<file path="src/rtl/instr_enc_loader.sv">
// RV32I instruction encoder and program loader: packs decoded fields into
// instruction words and writes them to consecutive memory words.
module instr_enc_loader #(
  parameter int          ADDR_W    = 8,
  parameter logic [31:0] BASE_ADDR = 32'h0000_0000
) (
  input  logic              clk,
  input  logic              rst_n,
  input  logic              start,
  input  logic              in_valid,
  output logic              in_ready,
  input  logic [6:0]        op,
  input  logic [4:0]        rd,
  input  logic [4:0]        rs1,
  input  logic [4:0]        rs2,
  input  logic [2:0]        funct3,
  input  logic [6:0]        funct7,
  input  logic [31:0]       imm,
  input  logic              last,
  output logic              mem_we,
  output logic [31:0]       mem_addr,
  output logic [31:0]       mem_wdata,
  input  logic              mem_ready,
  output logic [ADDR_W:0]   count,
  output logic              done,
  output logic              err,
  output logic [1:0]        err_code
);

  typedef enum logic [1:0] {
    IDLE  = 2'd0,
    WRITE = 2'd1,
    DONE  = 2'd2,
    ERROR = 2'd3
  } state_t;

  typedef enum logic [2:0] {
    FMT_R   = 3'd0,
    FMT_I   = 3'd1,
    FMT_S   = 3'd2,
    FMT_B   = 3'd3,
    FMT_J   = 3'd4,
    FMT_U   = 3'd5,
    FMT_ILL = 3'd6
  } fmt_t;

  localparam logic [ADDR_W:0] FULL_COUNT = {1'b1, {ADDR_W{1'b0}}};
  localparam logic [ADDR_W:0] ONE_COUNT  = {{ADDR_W{1'b0}}, 1'b1};

  function automatic fmt_t fmt_of(input logic [6:0] opc);
    case (opc)
      7'b0110011:                         fmt_of = FMT_R;
      7'b0010011, 7'b0000011, 7'b1100111: fmt_of = FMT_I;
      7'b0100011:                         fmt_of = FMT_S;
      7'b1100011:                         fmt_of = FMT_B;
      7'b1101111:                         fmt_of = FMT_J;
      7'b0010111, 7'b0110111:             fmt_of = FMT_U;
      default:                            fmt_of = FMT_ILL;
    endcase
  endfunction

  // B and J drop imm[0]; their offset bits are scattered as the core decodes them.
  function automatic logic [31:0] pack_word(
    input fmt_t        f,
    input logic [6:0]  opc,
    input logic [4:0]  d,
    input logic [4:0]  s1,
    input logic [4:0]  s2,
    input logic [2:0]  f3,
    input logic [6:0]  f7,
    input logic [31:0] im
  );
    case (f)
      FMT_R:   pack_word = {f7, s2, s1, f3, d, opc};
      FMT_I:   pack_word = {im[11:0], s1, f3, d, opc};
      FMT_S:   pack_word = {im[11:5], s2, s1, f3, im[4:0], opc};
      FMT_B:   pack_word = {im[12], im[10:5], s2, s1, f3, im[4:1], im[11], opc};
      FMT_J:   pack_word = {im[20], im[10:1], im[11], im[19:12], d, opc};
      FMT_U:   pack_word = {im[31:12], d, opc};
      default: pack_word = 32'h0000_0000;
    endcase
  endfunction

  state_t          state_r;
  logic            in_ready_r;
  logic            mem_we_r;
  logic [31:0]     mem_addr_r;
  logic [31:0]     mem_wdata_r;
  logic [ADDR_W:0] count_r;
  logic            done_r;
  logic            err_r;
  logic [1:0]      err_code_r;
  logic            last_r;

  fmt_t            fmt_s;
  logic            legal_s;
  logic [31:0]     word_s;
  logic [ADDR_W:0] count_inc_s;

  // Format decode and word packing of the presented field set.
  always_comb begin
    fmt_s       = fmt_of(op);
    legal_s     = (fmt_s != FMT_ILL);
    word_s      = pack_word(fmt_s, op, rd, rs1, rs2, funct3, funct7, imm);
    count_inc_s = count_r + ONE_COUNT;
  end

  // Loader FSM with all outputs registered; start outranks everything but reset.
  always_ff @(posedge clk) begin
    if (!rst_n) begin
      state_r     <= IDLE;
      in_ready_r  <= 1'b0;
      mem_we_r    <= 1'b0;
      mem_addr_r  <= BASE_ADDR;
      mem_wdata_r <= 32'h0000_0000;
      count_r     <= '0;
      done_r      <= 1'b0;
      err_r       <= 1'b0;
      err_code_r  <= 2'b00;
      last_r      <= 1'b0;
    end else if (start) begin
      state_r     <= IDLE;
      in_ready_r  <= 1'b1;
      mem_we_r    <= 1'b0;
      mem_addr_r  <= BASE_ADDR;
      count_r     <= '0;
      done_r      <= 1'b0;
      err_r       <= 1'b0;
      err_code_r  <= 2'b00;
      last_r      <= 1'b0;
    end else begin
      case (state_r)
        IDLE: begin
          if (in_valid && in_ready_r) begin
            in_ready_r <= 1'b0;
            if (legal_s) begin
              mem_wdata_r <= word_s;
              last_r      <= last;
              mem_we_r    <= 1'b1;
              state_r     <= WRITE;
            end else begin
              err_r       <= 1'b1;
              err_code_r  <= 2'b01;
              state_r     <= ERROR;
            end
          end else begin
            in_ready_r <= 1'b1;
          end
        end
        WRITE: begin
          // Commit edge: mem_addr moves on so it always names the next free word.
          if (mem_ready) begin
            mem_we_r   <= 1'b0;
            count_r    <= count_inc_s;
            mem_addr_r <= mem_addr_r + 32'd4;
            if (last_r) begin
              done_r  <= 1'b1;
              state_r <= DONE;
            end else if (count_inc_s == FULL_COUNT) begin
              err_r      <= 1'b1;
              err_code_r <= 2'b10;
              state_r    <= ERROR;
            end else begin
              in_ready_r <= 1'b1;
              state_r    <= IDLE;
            end
          end
        end
        DONE: begin
          in_ready_r <= 1'b0;
        end
        ERROR: begin
          in_ready_r <= 1'b0;
        end
        default: begin
          state_r    <= IDLE;
          in_ready_r <= 1'b0;
          mem_we_r   <= 1'b0;
        end
      endcase
    end
  end

  assign in_ready  = in_ready_r;
  assign mem_we    = mem_we_r;
  assign mem_addr  = mem_addr_r;
  assign mem_wdata = mem_wdata_r;
  assign count     = count_r;
  assign done      = done_r;
  assign err       = err_r;
  assign err_code  = err_code_r;

endmodule

</file>
<file path="config.mk">
export PLATFORM = asap7
export DESIGN_NAME = instr_enc_loader
export DESIGN_NICKNAME = d
export VERILOG_FILES = /design/src/rtl/instr_enc_loader.sv
export SDC_FILE = /design/constraint.sdc
export NUM_CORES = 1
export LEC_CHECK = 0
export BUFFER_PORTS_ARGS = -buffer_cell BUFx2_ASAP7_75t_R
export CAP_MARGIN = 10
export CORE_MARGIN = 0.75
export CORE_UTILIZATION = 50
export CORNER = BC
export CTS_CLUSTER_SIZE = 30
export DETAILED_ROUTE_END_ITERATION = 8
export MAX_ROUTING_LAYER = M5
export PLACE_DENSITY = 0.84
export SETUP_SLACK_MARGIN = 2.0
export SLEW_MARGIN = 20
export SYNTH_ARGS = -nofsm -noshare
export SYNTH_HDL_FRONTEND = slang
export SYNTH_SLANG_ARGS = --single-unit
</file>
<file path="constraint.sdc">
# times in ps, capacitances in fF
create_clock -name clk -period 330 [get_ports clk]
set_input_delay 99 -clock clk [delete_from_list [all_inputs] [get_ports clk]]
set_output_delay 99 -clock clk [all_outputs]
set_load 1 [all_outputs]
</file>
==> metrics.md, run 1 <==
| Metric | Value |
|---|---|
| Data arrival, critical path | `305 ps` |
| CTS buffer count | `9` |
| Crit-path cells | `BUFx2 > INVx1 > AND5x1 > AOI211x1 > BUFx3 > OR5x1 > OA211x2` |
| FF-to-FF setup slack | `101 ps` |
| Tcrit/Tclk final | `0.784` |
| Gr ovfl total | `0` |
| Post-Route WL | `1400 um` |
| Share of cells above drive strength 1 | `0.465` |
| Clk buf depth | `2` |
| Worst Path Max Fanout | `25` |
| Worst reg2reg startpoint | `mem_addr[5]` |
| Initial DRC Count | `111` |
| DIE WIDTH | `12.7 um` |
| Overall Global Routing Usage | `0.139` |
| Register bit total from synthesis | `79` |
| Die area | `161 um^2` |
| Synth area leader | `DFFHQNx1` |
| Hpwl dp | `1090 um` |
| Setup Viol. Count Final | `0` |
| Sink Count | `79` |
| Critical hold path startpoint | `err_code[1]` |
| 1st-pass router iterations | `3` |
| Setup bufs post-CTS | `0` |
| Hold Path Stages | `1` |
| Largest stage delay, worst path | `52 ps` |
| Gate Count Post-Synth | `516` |
| Worst path required time | `376 ps` |
| Syn avg cell area | `0.122 um^2` |
| Synthesis-to-finish area growth | `20.1%` |
| Worst R2R Path Depth | `5` |
| Outcome | `finished, final reports clean` |
| Fin cells | `732` |
| Setup TNS | `0 ps` |
| # IOs | `149` |
| Slew Viols, Final | `0` |
| GPL Wtd Cong | `0.644` |
| Post-Syn Area | `62.8 um^2` |
| Clock slew seen by the registers of the worst setup and hold paths | `18 ps` |
| Slew of the pin with the lowest slew margin | `84.7 ps` |
| Largest net degree at the start of global routing | `36` |
| Post-route ant nets | `0` |
| Max-slew headroom | `0.735` |
| Hold EP | `err_code[1]` |
| Fin. Hold Viols | `0` |
| Worst VDD drop | `0.00533 V` |
| Max Fclk | `3.87 GHz` |
| DRC | `0` |
| Worst Clk Skew | `3.37 ps` |
| PwrDens | `8800 nW/um^2` |
| Max-Cap Viols | `0` |
| WS Path Type | `input port to register` |
| # nets final | `716` |
| Root Driver | `BUFx4` |
| Vias per Instance | `7.21` |
| Top post-synthesis cells by area | `DFFHQNx1 (37%), OA211x2 (8.2%), INVx1 (6.1%)` |
| Post-CTS Hold Fix Bufs | `0` |
| Vias | `5278` |
| Number of global-route vias before repair | `5112` |
| HP Class | `register to register` |
| Diodes inserted | `0` |
| Post-CTS sizing | `0` |
| Post-synthesis cell type count | `30` |
| Hold Worst Slack | `46.2 ps` |
| CTS tree | `built` |
| CORE AREA | `124 um^2` |
| Avg WL per Cell | `1.91 um` |
| Setup repair after global routing missed its margin | `false` |
| Most common cell after layout, fill and taps aside | `BUFx2` |
| First-pass GRT wire length | `2290 um` |
| Ys Warns | `1` |
| Element type at the critical path end | `register` |
| Leakage | `49.5 nW` |
| Slowest-stage cell, CP | `AND5x1` |
| Sequential share of the synthesized area | `0.367` |
| Post-placement cell count | `717` |
| CP Launch Type | `input port` |
| Most frequent cells in the layout | `BUFx2 (146), INVx1 (87), DFFHQNx1 (79)` |
| Synth top area share | `0.367` |
| FF-to-FF End | `mem_addr[27]` |
| Initial core utilization | `0.508` |
| Skew-Pair Late Insertion Delay | `48 ps` |
| # port buffers | `146` |
| Minimum clock period | `259 ps` |
| Rows | `41` |
| Final-layout fill cell count | `638` |
| Depth of the CTS H-tree | `3` |
| Chip height | `12.7 um` |
==> area by class of cell <==
type,count,area (um^2),area share
tap,82,2.39,0.0317
timing repair buffer,153,11.3,0.149
tie,2,0.0875,0.00116
clock buffer,13,1.50,0.0199
sequential,79,23.0,0.305
clock inverter,2,0.146,0.00193
multi-input combinational,314,33.2,0.440
inverter,87,3.81,0.0504
==> through the flow <==
step	utilization	setup WS, ps	power (mW)	cell area (um^2)
floorplan	-	55.6	0.419	62.9
global placement	0.596	27.0	0.442	73.8
detailed placement	0.596	22.4	0.442	73.8
CTS	0.610	80.5	0.666	75.4
global route	0.610	73.9	0.680	75.4
finish	0.610	71.3	0.664	75.4
==> worst max-delay path, delay by kind of cell <==
kind | cells | cell delay (ps)
simple gates | 2 | 86
compound gates | 2 | 41
buf+inv | 3 | 67
==> where the power goes <==
group	switching (mW)	total (mW)	leakage [nW]	internal [mW]
Sequential	0.00196	0.365	13.0	0.363
Combinational	0.0337	0.0643	35.2	0.0306
Clock	0.125	0.235	1.27	0.110
Total	0.160	0.664	49.5	0.504
==> worst max-delay path by stage <==
stage,startpoint,end,slack [ps],cells after the start
floorplan,op[6],mem_wdata[10],56,7
global placement,op[6],mem_wdata[21],27,7
detailed placement,op[6],mem_wdata[23],22,7
CTS,op[6],mem_wdata[23],81,7
global route,op[6],mem_wdata[5],74,7
finish,op[6],mem_wdata[21],71,7
==> synth_stat cells <==
library cell and number:
AND4x1 6, AND2x2 29, NAND2x1 12, AND5x1 6
AO21x1 19, XNOR2x2 13, OA211x2 44, BUFx3 1
NOR2x1 11, AOI21x1 7, OA21x2 29, BUFx6f 2
INVx1 87, NOR3x1 2, OR5x1 11, OR4x1 32
BUFx2 32, AO31x2 1, AND4x2 1, AO211x2 1
OAI21x1 12, AND3x1 35, OR2x2 8, TIELOx1 1
AOI211x1 1, AOI221x1 1, OR3x1 21, AO32x1 4
DFFHQNx1 79, AO222x2 8
==> routing by layer <==
metal  vias to the layer above  global-route usage  routed length [um]
M7                           -                   -                   0
M5                           0              0.0426                  64
M2                        2726               0.232                 506
M4                          79              0.0353                 152
M3                         393               0.213                 675
M6                           0                   -                   0
M1                        2080                   -                   -
==> cell families after synthesis <==
group | Yosys count | synth area share
DFF | 79 | 0.367
AOI/OAI and AO/OA | 127 | 0.234
and+or+nand+nor | 174 | 0.262
other | 1 | 0.000696
buffers and inverters | 122 | 0.104
xor gates and xnor gates | 13 | 0.0332
==> flip-flops by register name, summed over array words and instances (netlist names), 2 cells and up <==
register   cells
state_r        2
count          9
mem_wdata     31
err_code       2
mem_addr      30
Note: power is estimated with default switching activity, not from simulation.
==> run 2: changes to the inputs <==
CORE_UTILIZATION = 48   (was 50)
PLACE_DENSITY = 0.85   (was 0.84)
clock period = 222 ps   (was 330 ps; I/O delays follow)
==> run 2 against run 1 <==
  * Die area grew 3.7%
  * Worst hold slack lost 2.6 ps
  * Critical path depth shrank 2
  * Final cell count grew 7.0%
  * Critical endpoint is now err_code[0]
==> metrics.md, run 2 (synthesis gave the netlist of run 1 again) <==
| Metric | Value |
|---|---|
| Outcome | `finished, final reports clean` |
| Worst reg2reg startpoint | `count[4]` |
| # port buffers | `146` |
| Rows | `42` |
| FF-to-FF setup slack | `13 ps` |
| Number of global-route vias before repair | `5412` |
| CTS buffer count | `9` |
| Die area | `167 um^2` |
| Setup TNS | `0 ps` |
| Vias per Instance | `7.02` |
| Hold Path Stages | `1` |
| Synthesis-to-finish area growth | `28.7%` |
| Post-Route WL | `1470 um` |
| Util after Layout | `0.626` |
| Clock Power Share | `0.392` |
| Routed wl M4 | `163 um` |
| Diodes inserted | `0` |
| First-pass GRT wire length | `2390 um` |
| Initial DRC Count | `153` |
| Post-route ant nets | `0` |
| Worst path required time | `269 ps` |
| Clock slew seen by the registers of the worst setup and hold paths | `20 ps` |
| Clk buf depth | `2` |
| 1st-pass router iterations | `4` |
| Critical hold path startpoint | `err_code[1]` |
| Most frequent cells in the layout | `BUFx2 (146), INVx1 (87), DFFHQNx1 (79)` |
| Most common cell after layout, fill and taps aside | `BUFx2` |
| Largest register FFs | `31` |
| Skew-Pair Late Insertion Delay | `48 ps` |
| Tcrit/Tclk final | `0.942` |
| Hpwl dp | `1160 um` |
| Slew Viols, Final | `0` |
| DRC | `0` |
| Worst R2R Path Depth | `5` |
| Combinational share of power | `0.105` |
| Fin. Hold Viols | `0` |
| Slew of the pin with the lowest slew margin | `59.3 ps` |
| CP Launch Type | `register` |
| FF-to-FF End | `err_code[0]` |
| Share of cells above drive strength 1 | `0.506` |
| Sink Count | `79` |
| Vias | `5498` |
| PwrDens | `13300 nW/um^2` |
| Total power draw | `1.07 mW` |
| Chip height | `12.9 um` |
| Internal power | `0.807 mW` |
| Depth of the CTS H-tree | `3` |
| WS Path Type | `register to register` |
| Fin cells | `783` |
| Max-Cap Viols | `0` |
| HP Class | `register to register` |
| Gr ovfl total | `0` |
| GPL Wtd Cong | `0.618` |
| Setup bufs post-CTS | `0` |
| Leakage | `56.4 nW` |
| Element type at the critical path end | `register` |
| Worst VDD drop | `0.00595 V` |
| Switch share | `0.248` |
| Root Driver | `BUFx4` |
| Largest net degree at the start of global routing | `36` |
| Post-CTS Hold Fix Bufs | `0` |
| Switching power | `0.267 mW` |
| Max Fclk | `4.78 GHz` |
| Post-CTS sizing | `0` |
| Final-layout fill cell count | `637` |
| WL M3 | `708 um` |
| M2 Wirelength | `527 um` |
| Initial core utilization | `0.486` |
| Hold EP | `err_code[1]` |
| Data arrival, critical path | `256 ps` |
| Overall Global Routing Usage | `0.142` |
| # nets final | `764` |
| Worst Clk Skew | `3.13 ps` |
| Max-slew headroom | `0.815` |
| # IOs | `149` |
| Flop pwr share | `0.503` |
| DIE WIDTH | `12.9 um` |
| Avg WL per Cell | `1.88 um` |
| CORE AREA | `129 um^2` |
| Minimum clock period | `209 ps` |
| CTS tree | `built` |
| Setup repair after global routing missed its margin | `false` |
| Post-placement cell count | `767` |
| Setup Viol. Count Final | `0` |
| Worst Path Max Fanout | `5` |
## run 2: cell types whose count changed in the layout (fill, tap and decap cells not counted), sizes merged
cell / delta
BUF: +47
INV: +2
## run 2: worst max path at each step
stage	start	endpoint	slack, ps	cells after the start
6_report	count[4]	err_code[0]	13	5
3_5_place_dp	op[6]	mem_wdata[24]	-19	7
3_3_place_gp	op[2]	mem_wdata[21]	-15	7
2_1_floorplan	op[6]	mem_wdata[10]	-17	7
5_1_grt	count[4]	err_code[1]	6	6
4_1_cts	count[4]	err_code[0]	14	5
## run 2: critical path, cell delays in order, from the launching register on
cell and delay (ps):
DFFHQNx1 51, OR4x1 40, OR3x1 29, OR5x1 37
OA211x2 28, AO32x1 22
## run 2: per-layer routing
metal	GRT usage	vias up	part of all wire
M1	-	2177	-
M2	0.234	2840	0.36
M3	0.221	400	0.48
M4	0.0342	81	0.11
M5	0.0416	0	0.048
M6	-	0	0
M7	-	-	0
## run 2: through the flow
stage          hold WS, ps  setup slack [ps]  cell area, um^2
6_report              43.6              12.9             80.8
5_1_grt               44.6              6.16             80.8
4_1_cts               43.5              13.6             80.8
3_5_place_dp          43.4             -19.2             78.7
3_3_place_gp          42.4             -14.5             78.7
2_1_floorplan         40.7             -16.5             63.4
## run 2: power groups by stage
| stage | Sequential [mW] | Combinational (mW) | Clock [mW] |
|---|---|---|---|
| global route | 0.540 | 0.117 | 0.439 |
| finish | 0.540 | 0.112 | 0.421 |
| floorplan | 0.561 | 0.0628 | 0 |
| detailed placement | 0.562 | 0.112 | 0 |
| global placement | 0.562 | 0.110 | 0 |
| CTS | 0.541 | 0.112 | 0.424 |
## run 2: cell type report
| class | instances | area, um^2 | area share |
|---|---|---|---|
| Inverter | 87 | 3.81 | 0.0471 |
| Tie cell | 2 | 0.0875 | 0.00108 |
| Sequential cell | 79 | 23.0 | 0.285 |
| Clock buffer | 12 | 1.71 | 0.0211 |
| Multi-Input combinational cell | 314 | 33.5 | 0.414 |
| Timing Repair Buffer | 201 | 15.9 | 0.196 |
| Tap cell | 84 | 2.45 | 0.0303 |
| Clock inverter | 4 | 0.394 | 0.00487 |
==> run 3: changes to the inputs <==
CELL_PAD_IN_SITES_DETAIL_PLACEMENT = 1   (was default)
CELL_PAD_IN_SITES_GLOBAL_PLACEMENT = 1   (was default)
CORE_UTILIZATION = 36   (was 48)
PLACE_DENSITY = 0.84   (was 0.85)
==> run 3 against run 2 <==
  * Die area increased by 29%
  * Worst hold slack improved by 0.18 ps
  * First-iteration DRC count is 43% lower
  * Final area grew 1.3%
  * Largest cell class unchanged
  * Highest routed layer unchanged
==> metrics.md, run 3 (synthesis gave the netlist of run 1 again) <==
| Metric | Value |
|---|---|
| Outcome | `finished, final reports clean` |
| Avg WL per Cell | `2.10 um` |
| Skew-Pair Late Insertion Delay | `48 ps` |
| Clk buf depth | `2` |
| Setup bufs post-CTS | `0` |
| Post-Layout Inst Area | `81.9 um^2` |
| Largest net degree at the start of global routing | `36` |
| # nets final | `766` |
| Post-CTS Hold Fix Bufs | `0` |
| Diodes inserted | `0` |
| Worst Path Buf+Inv | `1` |
| Crit. Startpoint | `count[7]` |
| Chip height | `14.7 um` |
| Max Fclk | `4.79 GHz` |
| HP Class | `register to register` |
| Register area | `23.0 um^2` |
| Crit-path cells | `OR4x1 > OR3x1 > OR5x1 > BUFx3 > OA21x2 > AOI221x1` |
| Setup Viol. Count Final | `0` |
| First-pass GRT wire length | `2660 um` |
| Root Driver | `BUFx4` |
| Most frequent cells in the layout | `BUFx2 (147), INVx1 (87), DFFHQNx1 (79)` |
| Slew of the pin with the lowest slew margin | `63.9 ps` |
| Fin. Hold Viols | `0` |
| Number of global-route vias before repair | `5652` |
| Rows | `48` |
| Post-CTS sizing | `0` |
| 1st-pass router iterations | `4` |
| Die area | `216 um^2` |
| Initial DRC Count | `87` |
| WP depth | `6` |
| Worst Path Max Fanout | `5` |
| Synthesis-to-finish area growth | `30.4%` |
| Largest stage delay, worst path | `45 ps` |
| Post-route ant nets | `0` |
| Post-Route WL | `1680 um` |
| DRC | `0` |
| Vias per Instance | `6.86` |
| Clock slew seen by the registers of the worst setup and hold paths | `19 ps` |
| Largest register FFs | `31` |
| Critical hold path startpoint | `err_code[1]` |
| GPL Wtd Cong | `0.597` |
| Max-slew headroom | `0.800` |
| Worst reg2reg startpoint | `count[7]` |
| Vias | `5471` |
| Worst R2R Path Depth | `6` |
| CTS buffer count | `9` |
| PwrDens | `14100 nW/um^2` |
| Share of cells above drive strength 1 | `0.508` |
| Tcrit/Tclk final | `0.941` |
| CTS tree | `built` |
| Multi-input gate area | `33.5 um^2` |
| Max-Cap Viols | `0` |
| Leakage | `57.4 nW` |
| # IOs | `149` |
| Gr ovfl total | `0` |
| DIE WIDTH | `14.7 um` |
| Final-layout fill cell count | `1199` |
| Overall Global Routing Usage | `0.125` |
| Data arrival, critical path | `243 ps` |
| Slowest-stage cell, CP | `DFFHQNx1` |
| Slew Viols, Final | `0` |
| Depth of the CTS H-tree | `3` |
| CP Launch Type | `register` |
| Most common cell after layout, fill and taps aside | `BUFx2` |
| CORE AREA | `171 um^2` |
| Minimum clock period | `209 ps` |
| # port buffers | `146` |
| Sink Count | `79` |
| Element type at the critical path end | `register` |
| Worst VDD drop | `0.00399 V` |
| Setup repair after global routing missed its margin | `false` |
| Placed cell area | `79.3 um^2` |
| Initial core utilization | `0.368` |
| Worst path required time | `256 ps` |
| Hold Worst Slack | `43.7 ps` |
| Hold Path Stages | `1` |
| CP delay by family, top | `simple AND/OR/NAND/NOR gates` |
| Total power draw | `1.16 mW` |
| WS Path Type | `register to register` |
| Worst Clk Skew | `3.97 ps` |
| Hpwl dp | `1360 um` |
## run 3: layout make-up
cell class              instances  share of cell area
inverters                      87              0.0465
repair buffers                203               0.197
clock buffers                  15              0.0299
flip-flops and latches         79               0.281
clock inverters                 1             0.00125
tie cells                       2             0.00107
well taps                      96              0.0342
multi-input cells             314               0.409
## run 3: per-stage QoR
| step | TNS, ps | setup WS [ps] | instances | util |
|---|---|---|---|---|
| after detailed placement | -612 | -20.6 | 781 | 0.465 |
| after global placement | -483 | -17.2 | 781 | 0.465 |
| final | 0 | 13.1 | 797 | 0.480 |
| after global routing | 0 | 8.89 | 797 | 0.480 |
| after CTS | 0 | 14.1 | 797 | 0.480 |
| after floorplan | -264 | -16.5 | 517 | - |
## run 3: path summary, 6_finish.rpt
check / to / slack, ps
worst min-delay path: err_code[1] / 44
worst max-delay path: err_code[1] / 13
worst min register to register: err_code[1] / 44
worst max register to register: err_code[1] / 13
## run 3: where the power goes
part / total (mW) / switching, mW / internal [mW] / leakage (nW)
combinational: 0.114 / 0.0559 / 0.0577 / 42.1
sequential: 0.540 / 0.00219 / 0.538 / 13.0
clock: 0.502 / 0.205 / 0.297 / 2.27
## run 3: metal layers
layer  vias up  routed length [um]  global-route usage
M7           -                   0                   -
M2        2920                 632               0.202
M6           0                   0                   -
M5           0                  63              0.0289
M1        2181                   -                   -
M3         300                 819               0.200
M4          70                 161              0.0349
## run 3: worst register-to-register path: cells and delay by family (launching register included)
family                 cells  stage delay [ps]
DFF                        1               45
AOI/OAI and AO/OA          2               23
and+or+nand+nor            3              110
buffers and inverters      1               17
